[src/rtl/hazard_ctrl.sv]
// Stall/flush sequencer for the 5-stage pipeline: load-use bubbles, ID redirect flushes, data-memory wait freeze.
// Zero-cycle latency (outputs combinational); optional perf counters under `HAZARD_CTRL_PERF_EN.
module hazard_ctrl #(
    parameter int WAIT_MAX = 16,
    parameter int CNT_W    = 32
) (
    input  logic             clk_i,
    input  logic             rst_i,
    input  logic [4:0]       id_rsaddr_i,
    input  logic [4:0]       id_rtaddr_i,
    input  logic             id_uses_rt_i,
    input  logic             ex_memread_i,
    input  logic [4:0]       ex_rtaddr_i,
    input  logic             branch_taken_i,
    input  logic             jump_i,
    input  logic             mem_req_i,
    input  logic             mem_ack_i,
    output logic             pc_we_o,
    output logic             ifid_we_o,
    output logic             ifid_flush_o,
    output logic             idex_we_o,
    output logic             idex_bubble_o,
    output logic             exmem_we_o,
    output logic             memwb_bubble_o,
    output logic             stall_o,
`ifdef HAZARD_CTRL_PERF_EN
    output logic [CNT_W-1:0] lu_cnt_o,
    output logic [CNT_W-1:0] flush_cnt_o,
    output logic [CNT_W-1:0] wait_cnt_o,
`endif
    output logic             mem_err_o
);

    localparam int WC_W = $clog2(WAIT_MAX + 1);
    localparam logic [WC_W-1:0] WC_MAX = WC_W'(WAIT_MAX);
    localparam logic [WC_W-1:0] WC_ONE = WC_W'(1);

    typedef enum logic {RUN, MEM_WAIT} state_t;

    state_t          state_q, state_nxt;
    logic [WC_W-1:0] wait_cnt_q, wait_cnt_nxt;
    logic            lu_q, lu_q_nxt;
    logic            err_q, err_nxt;

    logic lu, mw, redirect, lu_take;

    // Register 0 is hardwired, so a load targeting it can never create a hazard.
    assign lu = ex_memread_i && (ex_rtaddr_i != 5'd0) &&
                ((ex_rtaddr_i == id_rsaddr_i) ||
                 (id_uses_rt_i && (ex_rtaddr_i == id_rtaddr_i)));
    assign mw       = mem_req_i && !mem_ack_i;
    assign redirect = branch_taken_i || jump_i;
    assign lu_take  = (state_q == RUN) && !mw && lu && !lu_q;

    always_ff @(posedge clk_i) begin
        if (rst_i) begin
            state_q    <= RUN;
            wait_cnt_q <= '0;
            lu_q       <= 1'b0;
            err_q      <= 1'b0;
        end else begin
            state_q    <= state_nxt;
            wait_cnt_q <= wait_cnt_nxt;
            lu_q       <= lu_q_nxt;
            err_q      <= err_nxt;
        end
    end

    always_comb begin
        state_nxt    = state_q;
        wait_cnt_nxt = wait_cnt_q;
        lu_q_nxt     = lu_q;
        err_nxt      = err_q;
        case (state_q)
            RUN: begin
                // lu_q only survives the cycle that took the bubble: one bubble per load-use pair.
                lu_q_nxt = lu_take;
                if (mw) begin
                    state_nxt    = MEM_WAIT;
                    wait_cnt_nxt = WC_ONE;
                    if (WC_ONE >= WC_MAX) err_nxt = 1'b1;
                end
            end
            MEM_WAIT: begin
                if (mem_ack_i) begin
                    state_nxt    = RUN;
                    wait_cnt_nxt = '0;
                end else begin
                    if (wait_cnt_q < WC_MAX) wait_cnt_nxt = wait_cnt_q + WC_ONE;
                    if (wait_cnt_nxt >= WC_MAX) err_nxt = 1'b1;
                end
            end
            default: state_nxt = RUN;
        endcase
    end

    always_comb begin
        pc_we_o        = 1'b1;
        ifid_we_o      = 1'b1;
        ifid_flush_o   = 1'b0;
        idex_we_o      = 1'b1;
        idex_bubble_o  = 1'b0;
        exmem_we_o     = 1'b1;
        memwb_bubble_o = 1'b0;
        stall_o        = 1'b0;
        mem_err_o      = err_q;
        if (rst_i) begin
            pc_we_o        = 1'b0;
            ifid_we_o      = 1'b0;
            idex_we_o      = 1'b0;
            exmem_we_o     = 1'b0;
            ifid_flush_o   = 1'b1;
            idex_bubble_o  = 1'b1;
            memwb_bubble_o = 1'b1;
            stall_o        = 1'b1;
            mem_err_o      = 1'b0;
        end else if (state_q == MEM_WAIT || mw) begin
            pc_we_o        = 1'b0;
            ifid_we_o      = 1'b0;
            idex_we_o      = 1'b0;
            exmem_we_o     = 1'b0;
            memwb_bubble_o = 1'b1;
            stall_o        = 1'b1;
        end else if (lu_take) begin
            // ID is held, so a branch here is simply re-evaluated next cycle.
            pc_we_o       = 1'b0;
            ifid_we_o     = 1'b0;
            idex_bubble_o = 1'b1;
            stall_o       = 1'b1;
        end else if (redirect) begin
            ifid_flush_o = 1'b1;
        end
    end

`ifdef HAZARD_CTRL_PERF_EN
    always_ff @(posedge clk_i) begin
        if (rst_i) begin
            lu_cnt_o    <= '0;
            flush_cnt_o <= '0;
            wait_cnt_o  <= '0;
        end else begin
            if (lu_take)             lu_cnt_o    <= lu_cnt_o + 1'b1;
            if (ifid_flush_o)        flush_cnt_o <= flush_cnt_o + 1'b1;
            if (state_q == MEM_WAIT) wait_cnt_o  <= wait_cnt_o + 1'b1;
        end
    end
`endif

endmodule

[config.mk]
export PLATFORM = ihp-sg13g2
export DESIGN_NAME = hazard_ctrl
export DESIGN_NICKNAME = d
export VERILOG_FILES = /design/src/rtl/hazard_ctrl.sv
export SDC_FILE = /design/constraint.sdc
export NUM_CORES = 1
export LEC_CHECK = 0
export ABC_AREA = 1
export BUFFER_PORTS_ARGS = -buffer_cell sg13g2_buf_2
export CAP_MARGIN = 40
export CORE_AREA = 22 22 85 88
export CTS_CLUSTER_DIAMETER = 50
export DETAILED_ROUTE_END_ITERATION = 8
export DIE_AREA = 0 0 107 110
export GPL_TIMING_DRIVEN = 1
export HOLD_SLACK_MARGIN = 0.05
export PLACE_DENSITY = 0.5
export SYNTH_ARGS = -nofsm -noshare
export SYNTH_HDL_FRONTEND = slang
export SYNTH_SLANG_ARGS = --single-unit
[constraint.sdc]
create_clock -name clk_i -period 1.4 [get_ports clk_i]
set_input_delay 0.21 -clock clk_i [delete_from_list [all_inputs] [get_ports clk_i]]
set_output_delay 0.21 -clock clk_i [all_outputs]
set_load 0.005 [all_outputs]
# Word level (Yosys, flattened, before mapping)
# Cells that the tools add are included.
op_classes:
  n_reduce_logical: 15
  eq_ne: 3
  bitwise: 2
  n_addsub: 1
  order_cmp: 2
  mux: 26
ops:
  columns: ["op", "n"]
  rows:
  - ["$mux 5", 5]
  - ["$mux 1", 19]
  - ["$eq 5x5->1", 2]
  - ["$pmux 5 s2", 1]
  - ["$logic_and 1x1->1", 7]
  - ["$add 5x1->5 const B", 1]
  - ["$ge 5x5->1 const B", 1]
  - ["$lt 5x5->1 const B", 1]
  - ["$reduce_bool 5->1", 1]
  - ["$logic_not 1->1", 3]
  - ["$logic_or 1x1->1", 3]
  - ["$reduce_and 3->1", 1]
  - ["$ne 2x2->1 const B", 1]
  - ["$not 1->1", 2]
  - ["$pmux 1 s2", 1]
word_totals:
  regBits: 8
  elab_cells: 53
  out_inout_bits: 9

# Longest topological paths before layout
# Gate-level depths: netlist of run 1.
logic_depth:
  depth_word: 9
  depth_mapped: 10
  depth_no_buf: 9

# Worst setup path before layout of run 1
# OpenSTA, ideal clock, no wires.
synth_timing:
  path_kind: "input to output"
  from: "input port mem_ack_i"
  to: "output port pc_we_o"
  setup_slack_ps: 458
  stages: 7
  path_buffers: 1
  t_required_ps: 1190
  arrival_time_ps: 732
  path_cell_list: "nand2b_1 > nand2_2 > nor3_2 > nand2_2 > nand2_1 > inv_1 > buf_1"
synth_via:
  elab_chain_cells: 9
  elab_cells_between_ends: 10
synth_lines:
  columns: ["element", "line_no", "text"]
  rows:
  - ["start: declaration", "17", "input logic mem_ack_i,"]
  - ["$logic_not 1->1 (*)", "51", "assign mw = mem_req_i && !mem_ack_i;"]
  - ["$logic_and 1x1->1 (*)", "51", null]
  - ["$logic_not 1->1", "53", "assign lu_take = (state_q == RUN) && !mw && lu && !lu_q;"]
  - ["$logic_and 1x1->1 (3 in a row)", "53", null]
  - ["$mux 1", null, null]
  - ["$mux 1 (*) (2 in a row)", null, null]
  - ["end: declaration", "18", "output logic pc_we_o,"]
# Mark *: on every way between the ends. The rest lies on a longest branch, timed or not.

# Worst setup path in the final report of run 1
layout_timing:
  from: "register state_q"
  to: "output port ifid_flush_o"
layout_via:
  elab_chain_cells: 7
  elab_cells_between_ends: 8
layout_lines:
  columns: ["element", "line_no", "text"]
  rows:
  - ["start: declaration", "40", "state_t state_q, state_nxt;"]
  - ["start signal: assignment", "62", "state_q <= state_nxt;"]
  - ["$not 1->1", null, null]
  - ["$logic_and 1x1->1 (3 in a row)", "53", null]
  - ["$mux 1", "124", "end else if (lu_take) begin"]
  - ["$mux 1 (*)", "117", "end else if (state_q == MEM_WAIT || mw) begin"]
  - ["$mux 1 (*)", "107", "if (rst_i) begin"]
  - ["end: declaration", "20", "output logic ifid_flush_o,"]
# Marks and branches as above.

==> results.md, run 1 <==
- Commonest non-fill, non-tap cells in the layout: 34 x buf_2, 19 x nand2_1, 12 x inv_1
- DRC violations left: 0
- Final Hold Viols: 0
- Clock Skews: 0.00941 ns
- Post-synthesis sequential area ratio: 0.346
- Busiest grt layer: Metal2
- Drt via density: 4.73
- Post-Route Setup TNS: 0 ns
- Worst path most repeated cell: nand2_2
- Most common cell after layout, fill and taps aside: buf_2
- Hold Crit Class: in -> reg
- Layout area overhead: 29.8%
- Synth Instances: 92
- Core ar.: 4040 sq um
- RSZ-0062 raised after global routing: no
- Critical path cell sequence: inv_1, nand2_2, nor3_2, nand2_2, nand2b_1, nand2_1, buf_2
- WL final: 2500 microns
- Antenna violations before repair: 0
- Final nets: 156
- Via count: 619
- Status: completed
- Area taken by multi-input logic gates: 604 sq um
- Detail Placement HPWL: 2240 microns
- Slowest stage delay, CP: 0.20 ns
- CTS buffer count: 3
- Worst IR drop on VDD: 0.00173 V
- Post-CTS Repair Setup Buffers: 0
- Grt Metal2 use: 0.0788
- Reg-to-reg setup timing slack: 0.52 ns
- Worst-skew pair later-pin latency: 0.16 ns
- Metal3 usage: 0.0494
- Area contributors post-synth: dfrbpq_1 35%, nand2_1 12%, a21oi_1 6.4%, inv_1 5.8%, xnor2_1 5.1%
- Antenna viol nets, final: 0
- Highest clock rate: 884 MHz
- Leakage: 161 nW
- Chip Width: 107 microns
- Share of layout cells above drive strength 1: 0.351
- Die area: 11800 sq um
- Max-fanout violation count: 0
- Ports: 32
- Slew headroom: 0.948
- Post-synthesis register bit count: 8
- Row Count: 17
- Syn_area_per_cell: 12.3 sq um
- Tap Cells: 0
- Pre-antenna DRT Iters: 4
- Clock-pin slew on the worst setup and hold paths: 0.04 ns
- Vias in the first global route: 692
- Clock Tree Root: buf_2
- Count of final setup violators: 0
- Top cell type's share of synthesized area: 0.346
- Slew @ Worst Pin: 0.130 ns
- Fin. max-slew vios: 0
- First-pass GRT wire length: 3980 microns
- Final min period: 1.13 ns
- CTS Sinks: 8
- Family with the most delay on the worst path: simple AND/OR/NAND/NOR gates
- Yosys warning total: 1
- Input/output buffers: 31
- Largest area contributor in the netlist: dfrbpq_1
- Largest net degree at the start of global routing: 7
- Worst-case clock buffer depth: 2
- CTS tree: done
- MaxCap Viol Count: 0
- CTS hold repair buffers: 0
- Initial DRC Count: 9
- Period utilisation layout: 0.808
- # diodes: 0
- Setup crit end kind: output pin
- Initial Util: 0.281
- CP startpoint kind: flop
- Mapped Area: 1130 sq um
- Die H: 110 microns
- Data required, critical path: 1.19 ns
- Sequential cell area: 392 sq um
- Synth cell types: 23
- Grt Metal4 use: 0
- Worst EP arrival: 0.92 ns
- Slowest cell on crit path: dfrbpq_1
- Setup CP Type: reg -> out
- Resized cells post-CTS: 0
- GR Util All Layers: 0.0313
- Wire length per cell: 19.1 microns
- Grt total ovfl: 0
- Fill cells: 297
- Placer congestion estimate: 0.487
- WP buf/inv: 2
- Area after DPL: 1440 sq um
- Cell Pwr Density: 341 nW/um^2
- CTS H-Tree Depth: 1
- Final Cell Area: 1470 sq um
- Crit-path max FO: 6
-- cell usage after synthesis --
cell type and count:
and3_1 1, nand2_1 19, nand2b_1 4, nor2_2 3
a21oi_1 8, nand3_1 2, inv_4 2, nor3_1 1
a21o_1 1, inv_2 2, dfrbpq_1 8, buf_4 1
nor2b_1 1, xor2_1 3, nand2_2 4, a221oi_1 1
buf_1 2, nor2_1 7, tiehi 1, nor3_2 1
o21ai_1 4, xnor2_1 4, inv_1 12
-- state kept, by name, summed over array words and instances, names as in the netlist --
| name | count |
|---|---|
| err_q | 1 |
| lu_q | 1 |
| wait_cnt_q | 5 |
| state_q | 1 |
-- through the flow --
| stage | setup WS [ns] | util | total power [mW] | cells | hold WS (ns) |
|---|---|---|---|---|---|
| 6_report | 0.269 | 0.364 | 0.502 | 131 | 0.220 |
| 5_1_grt | 0.167 | 0.364 | 0.525 | 131 | 0.215 |
| 4_1_cts | 0.246 | 0.364 | 0.508 | 131 | 0.215 |
| 3_5_place_dp | 0.312 | 0.357 | 0.415 | 128 | 0.293 |
| 3_3_place_gp | 0.312 | 0.357 | 0.415 | 128 | 0.285 |
| 2_1_floorplan | 0.458 | - | 0.372 | 99 | 0.271 |
-- cell families (layout without fill, tap and decap cells) --
family	count (synthesis)	count (layout)	share of synthesized area
AO/OA/AOI/OAI	14	14	0.120
other	1	8	0.00640
buffers and inverters	19	51	0.115
flip-flops	8	8	0.346
AND/OR/NAND/NOR	43	43	0.323
XOR/XNOR	7	7	0.0896
-- cell type report --
class | instances | share of cell area
flip-flops and latches | 8 | 0.266
repair buffers | 32 | 0.196
multi-input cells | 64 | 0.411
inverters | 16 | 0.0691
clock buffers | 3 | 0.0185
tie cells | 8 | 0.0395
-- per-layer routing --
layer   vias to the layer above  routed length, microns
Metal5                        -                       0
Metal3                        0                    1100
Metal4                        0                       0
Metal1                      359                       -
Metal2                      260                    1400
-- worst paths after layout --
check,start,end,cells past startpoint
worst min-delay path,rst_i,state_q$_SDFF_PP0_,2
worst min register to register,wait_cnt_q[3]$_SDFFE_PP0P_,wait_cnt_q[3]$_SDFFE_PP0P_,2
worst max register to register,wait_cnt_q[0]$_SDFFE_PP0P_,wait_cnt_q[4]$_SDFFE_PP0P_,7
worst max-delay path,state_q$_SDFF_PP0_,ifid_flush_o,7
-- power breakdown --
group	internal (mW)	switching (mW)
combinational	0.0462	0.0462
sequential	0.314	0.00285
clock	0.0424	0.0495
-- worst register-to-register path, stage by stage (launching register included) --
cell      delay, ns
dfrbpq_1       0.22
inv_4          0.04
nor2_2         0.08
nand2_2        0.08
nor2_2         0.09
nand2_2        0.06
a21o_1         0.12
a21oi_1        0.06
(Power assumes the default switching activity.)
==> run 2, diff against run 1 <==
--- a/config.mk
+++ b/config.mk
@@ -14,7 +14,7 @@
 export DIE_AREA = 0 0 107 110
 export GPL_TIMING_DRIVEN = 1
 export HOLD_SLACK_MARGIN = 0.05
-export PLACE_DENSITY = 0.5
+export PLACE_DENSITY = 0.52
 export SYNTH_ARGS = -nofsm -noshare
 export SYNTH_HDL_FRONTEND = slang
 export SYNTH_SLANG_ARGS = --single-unit
==> constraint.sdc (replaced) <==
create_clock -name clk_i -period 0.9 [get_ports clk_i]
set_input_delay 0.135 -clock clk_i [delete_from_list [all_inputs] [get_ports clk_i]]
set_output_delay 0.135 -clock clk_i [all_outputs]
set_load 0.005 [all_outputs]
==> results.md, run 2 (same netlist as run 1, synthesis figures left out) <==
- CP startpoint kind: flop
- Setup crit end kind: output pin
- Placer congestion estimate: 0.498 (+2.3%)
- Grt total ovfl: 0 (unchanged)
- Final min period: 0.958 ns
- CTS H-Tree Depth: 1 (unchanged)
- Initial Util: 0.281 (unchanged)
- Worst IR drop on VDD: 0.00948 V (+450%)
- Pre-antenna DRT Iters: 4 (unchanged)
- First-pass GRT wire length: 4420 microns (+11%)
- Clk pwr share: 0.186 (+0.003)
- Max-fanout violation count: 0 (unchanged)
- Die area: 11800 sq um (unchanged)
- Highest clock rate: 1040 MHz
- DRC violations left: 0 (unchanged)
- Layout area overhead: 44.0%
- Slew @ Worst Pin: 0.121 ns (-0.00871 ns)
- GR Util All Layers: 0.0348 (+0.00350)
- Net Sw Power: 173 uW (+75%)
- WHS: 0.128 ns (-0.0915 ns)
- Ports: 32 (unchanged)
- Vias in the first global route: 721 (+4.2%)
- WL Metal3: 1040 microns (-5.6%)
- Status: complete, but fails checks
- Period utilisation layout: 1.06
- Drt via density: 4.51 (-4.6%)
- Initial DRC Count: 28 (+19)
- Reg power frac: 0.603 (-0.029)
- Slowest cell on crit path: dfrbpq_2
- Combinational Power Share: 0.210 (+0.026)
- Worst EP arrival: 0.82 ns (-0.10 ns)
- Row Count: 17 (unchanged)
- Internal power: 645 uW (+60%)
- Share of layout cells above drive strength 1: 0.367 (+0.0155)
- Wire length per cell: 18.4 microns (-3.7%)
- Input/output buffers: 31 (unchanged)
- Cell Pwr Density: 501 nW/um^2 (+47%)
- RSZ-0062 raised after global routing: yes
- CTS Sinks: 8 (unchanged)
- WP buf/inv: 2 (unchanged)
- Total Power: 818 uW (+63%)
- Worst Setup Slack, final: -0.0583 ns (-0.328 ns)
- # diodes: 0 (unchanged)
- Commonest non-fill, non-tap cells in the layout: 36 x buf_2, 18 x nand2_1, 18 x buf_1
- Chip Width: 107 microns (unchanged)
- Antenna violations before repair: 0 (unchanged)
- WL final: 2760 microns (+10%)
- Clock Skews: 0.000231 ns (-0.00917 ns)
- Crit-path max FO: 4 (-2)
- Critical path cell sequence: inv_2, nand2_2, nor3_2, nand2_2, nand2b_1, nand2_1, buf_2
- Hold Crit Class: in -> reg
- Setup CP Type: reg -> out
- Wl on Metal2: 1700 microns (+22%)
- Dpl ws: -0.0593 ns (-0.371 ns)
- Slew headroom: 0.952 (+0.00347)
- Failing checks: negative setup slack
- Die H: 110 microns (unchanged)
- MaxCap Viol Count: 0 (unchanged)
- Switching Share: 0.211 (+0.0149)
- Antenna viol nets, final: 0 (unchanged)
- Core ar.: 4040 sq um (unchanged)
- Data required, critical path: 0.76 ns (-0.43 ns)
- Metal4 wire length: 14 microns (+14 microns)
- Slowest stage delay, CP: 0.19 ns (about the same)
- Detail Placement HPWL: 2370 microns (+5.7%)
- Leakage: 153 nW (-4.9%)
- Max FFs per register: 5 (unchanged)
- Worst path most repeated cell: nand2_2
- Final nets: 175 (+12%)
- Family with the most delay on the worst path: simple AND/OR/NAND/NOR gates
- Most common cell after layout, fill and taps aside: buf_2
- Largest net degree at the start of global routing: 6 (-1)
- Fin. max-slew vios: 0 (unchanged)
- Post-layout util: 0.404 (+0.0400)
- Tap Cells: 0 (unchanged)
- Via count: 676 (+9.2%)
- Worst-skew pair later-pin latency: 0.16 ns (about the same)
- CTS buffer count: 3 (unchanged)
- CTS tree: done
- Biggest register: wait_cnt_q
- Clock Tree Root: buf_2
- Post-Route Setup TNS: -0.252 ns (-0.252 ns)
- Top Metal Used: Metal4
- Worst-case clock buffer depth: 2 (unchanged)
- Clock-pin slew on the worst setup and hold paths: 0.05 ns (about the same)
- Count of final setup violators: 8 (+8)
- Final Hold Viols: 0 (unchanged)
run 2: cell types whose count changed in the layout (fill, tap and decap cells not counted), moves of 2 or more:
cell / change
buf_1: +17
inv_1: -3
inv_2: +3
buf_2: +2
run 2: final cells by class:
class	instances	area (sq um)
fillers	287	2410
repair buffers	51	430
tie cells	8	58.1
clock buffers	3	27.2
inverters	16	107
multi-input cells	64	617
flip-flops and latches	8	394
run 2: routing by layer:
layer	global-route usage	up-vias
Metal5	0	-
Metal4	0	0
Metal3	0.0465	6
Metal2	0.0984	276
Metal1	-	394
run 2: path summary, 6_finish.rpt:
path / slack (ns) / start / cells after the start / end
max: -0.06 / state_q$_SDFF_PP0_ / 7 / ifid_flush_o
min: 0.13 / rst_i / 2 / lu_q$_SDFFE_PP0N_
max reg2reg: 0.04 / wait_cnt_q[0]$_SDFFE_PP0P_ / 7 / err_q$_SDFFE_PP0P_
min reg2reg: 0.30 / wait_cnt_q[1]$_SDFFE_PP0P_ / 2 / wait_cnt_q[1]$_SDFFE_PP0P_
run 2: repair_timing:
| action | CTS | global route |
|---|---|---|
| pin swaps | 5 | 1 |
| resized for setup | 5 | 4 |
| hold buffers | 0 | 0 |
| setup buffers | 4 | 3 |
| endpoints found under the setup margin | 8 | 11 |
| hold endpoints to repair | 0 | 0 |
run 2: power by group through the flow:
stage	sequential [mW]	combinational, mW	clock, mW
floorplan	0.500	0.0786	0
global placement	0.500	0.157	0
detailed placement	0.500	0.158	0
CTS	0.492	0.167	0.162
global route	0.493	0.194	0.173
finish	0.494	0.172	0.152
run 2: stage by stage:
stage          area, sq um  std cells
2_1_floorplan         1180         99
3_3_place_gp          1530        140
3_5_place_dp          1530        140
4_1_cts               1600        147
5_1_grt               1630        150
6_report              1630        150
==> run 3, diff against run 2 <==
--- a/config.mk
+++ b/config.mk
@@ -15,6 +15,7 @@
 export GPL_TIMING_DRIVEN = 1
 export HOLD_SLACK_MARGIN = 0.05
 export PLACE_DENSITY = 0.52
+export REMOVE_ABC_BUFFERS = 1
 export SYNTH_ARGS = -nofsm -noshare
 export SYNTH_HDL_FRONTEND = slang
 export SYNTH_SLANG_ARGS = --single-unit
==> results.md, run 3 (same netlist as run 1, synthesis figures left out) <==
- Status: complete, but fails checks
- Failing checks: negative setup slack
- Antenna violations before repair: 0 (unchanged)
- WL Metal3: 1210 microns (+17%)
- Internal power: 647 uW (+0.32%)
- Crit-path max FO: 4 (unchanged)
- CTS hold repair buffers: 0 (unchanged)
- Net Sw Power: 165 uW (-4.8%)
- MaxCap Viol Count: 0 (unchanged)
- CTS tree: done
- CTS buffer count: 3 (unchanged)
- Slew @ Worst Pin: 0.119 ns (-0.00225 ns)
- Clk pwr share: 0.175 (-0.011)
- Worst-case clock buffer depth: 2 (unchanged)
- DRC violations left: 0 (unchanged)
- Worst-skew pair later-pin latency: 0.15 ns (about the same)
- Clock-pin slew on the worst setup and hold paths: 0.05 ns (about the same)
- Vias in the first global route: 736 (+2.1%)
- Share of layout cells above drive strength 1: 0.384 (+0.0169)
- Biggest register: wait_cnt_q
- R2R cell count: 7 (unchanged)
- First-pass GRT wire length: 4560 microns (+3.3%)
- Setup CP Type: reg -> out
- RSZ-0062 raised after global routing: yes
- Layout area overhead: 43.0%
- Hold Crit Class: in -> reg
- Pre-antenna DRT Iters: 4 (unchanged)
- Metal4 wire length: 55 microns (+290%)
- CTS Sinks: 8 (unchanged)
- Cell Pwr Density: 500 nW/um^2 (about the same)
- Reg power frac: 0.610 (+0.007)
- Initial Util: 0.281 (unchanged)
- Detail Placement HPWL: 2400 microns (+1.3%)
- Fill cells: 285 (-0.70%)
- # diodes: 0 (unchanged)
- Metal3 usage: 0.0525 (+0.00605)
- CP startpoint kind: flop
- GR Util All Layers: 0.0356 (+0.000809)
- Switching Share: 0.203 (-0.00857)
- Commonest non-fill, non-tap cells in the layout: 35 x buf_2, 18 x nand2_1, 14 x buf_1
- Highest clock rate: 1020 MHz (-2.0%)
- Chip Width: 107 microns (unchanged)
- Final Hold Viols: 0 (unchanged)
- Wl on Metal2: 1510 microns (-11%)
- Max FFs per register: 5 (unchanged)
- Input/output buffers: 31 (unchanged)
- Fin. max-slew vios: 0 (unchanged)
- Period utilisation layout: 1.09 (+0.0217)
- Via count: 699 (+3.4%)
- CTS H-Tree Depth: 1 (unchanged)
- Data required, critical path: 0.76 ns (about the same)
- Tap Cells: 0 (unchanged)
- Die area: 11800 sq um (unchanged)
- Grt Metal2 use: 0.0944 (-0.00408)
- Post-Route Setup TNS: -0.404 ns (-0.152 ns)
- Number of cells after detailed placement: 137 (-2.1%)
- Clock Skews: 0.00172 ns (+0.00149 ns)
- Core ar.: 4040 sq um (unchanged)
- Worst EP arrival: 0.84 ns (+0.02 ns)
- Ports: 32 (unchanged)
- Placer congestion estimate: 0.502 (+0.76%)
- Reg2Reg Capture Point: lu_q$_SDFFE_PP0N_
- WL final: 2780 microns (+0.76%)
- CP Launch Point: state_q$_SDFF_PP0_
- Worst reg2reg path startpoint: state_q$_SDFF_PP0_
- Die H: 110 microns (unchanged)
- Worst IR drop on VDD: 0.00709 V (-25%)
- Final non-filler cell total: 146 (-2.7%)
- Grt Metal4 use: 0 (unchanged)
- Row Count: 17 (unchanged)
- Combinational Power Share: 0.215 (+0.005)
- Busiest grt layer: Metal2
- Reg-to-reg setup timing slack: 0.07 ns (+0.03 ns)
- Max-fanout violation count: 0 (unchanged)
- End of the critical path: pc_we_o
- Worst Setup Slack, final: -0.0779 ns (-0.0196 ns)
- Leakage: 154 nW (+0.66%)
- Most common cell after layout, fill and taps aside: buf_2
- Clock Tree Root: buf_2
- Antenna viol nets, final: 0 (unchanged)
- Setup crit end kind: output pin
- Final nets: 171 (-2.3%)
- Final min period: 0.978 ns (+0.0196 ns)
- Wire length per cell: 19.0 microns (+3.5%)
- Count of final setup violators: 8 (unchanged)
- Initial DRC Count: 26 (-7.1%)
- Slew headroom: 0.953 (about the same)
- Largest net degree at the start of global routing: 7 (+1)
- Grt total ovfl: 0 (unchanged)
- Drt via density: 4.79 (+6.2%)
==> run 3: metrics by stage <==
step	setup WS [ns]	hold WS (ns)	util	total power, mW	area [sq um]
6_report	-0.0779	0.200	0.401	0.812	1620
5_1_grt	-0.152	0.205	0.401	0.854	1620
4_1_cts	-0.0841	0.186	0.402	0.816	1620
3_5_place_dp	-0.0695	0.290	0.378	0.663	1530
3_3_place_gp	-0.0311	0.287	0.378	0.661	1530
2_1_floorplan	0.124	0.188	-	0.571	1160
==> run 3: layer usage <==
| layer | share of wire | up-vias |
|---|---|---|
| Metal3 | 0.44 | 8 |
| Metal1 | - | 388 |
| Metal2 | 0.54 | 303 |
| Metal5 | 0 | - |
| Metal4 | 0.020 | 0 |
==> run 3: worst min-delay path by stage <==
stage                     cells after the start                          to                       start  slack [ns]
after floorplan                               1          err_q$_SDFFE_PP0P_                       rst_i        0.19
after global placement                        2  wait_cnt_q[3]$_SDFFE_PP0P_  wait_cnt_q[3]$_SDFFE_PP0P_        0.29
after detailed placement                      2           lu_q$_SDFFE_PP0N_           lu_q$_SDFFE_PP0N_        0.29
after CTS                                     3          state_q$_SDFF_PP0_                   mem_req_i        0.19
after global routing                          3          state_q$_SDFF_PP0_                   mem_req_i        0.20
final                                         3          state_q$_SDFF_PP0_                   mem_req_i        0.20
==> run 3: worst max-delay path: stages, from the launching register on <==
cell and delay, ns:
dfrbpq_2 0.19, inv_2 0.03, nand2_2 0.07, buf_8 0.09, nor2_2 0.11, nand2_2 0.09, inv_2 0.04, buf_2 0.08
==> run 3: area by class of cell <==
class                           instances  area, sq um  area share
Multi-Input combinational cell         64          615       0.379
Timing Repair Buffer                   47          415       0.256
Sequential cell                         8          396       0.244
Inverter                               16          111      0.0682
Tie cell                                8         58.1      0.0358
Clock buffer                            3         27.2      0.0168
==> run 3: repair_timing <==
action                     CTS  global route
pin swaps                    5             5
setup endpoints to repair    6            15
resized for setup            5             5
setup buffers                8             1
==> run 3: power by group through the flow <==
stage          combinational, mW  sequential [mW]  clock, mW
2_1_floorplan             0.0718            0.500          0
3_3_place_gp               0.161            0.500          0
3_5_place_dp               0.163            0.500          0
4_1_cts                    0.174            0.493      0.149
5_1_grt                    0.195            0.495      0.164
6_report                   0.175            0.495      0.142
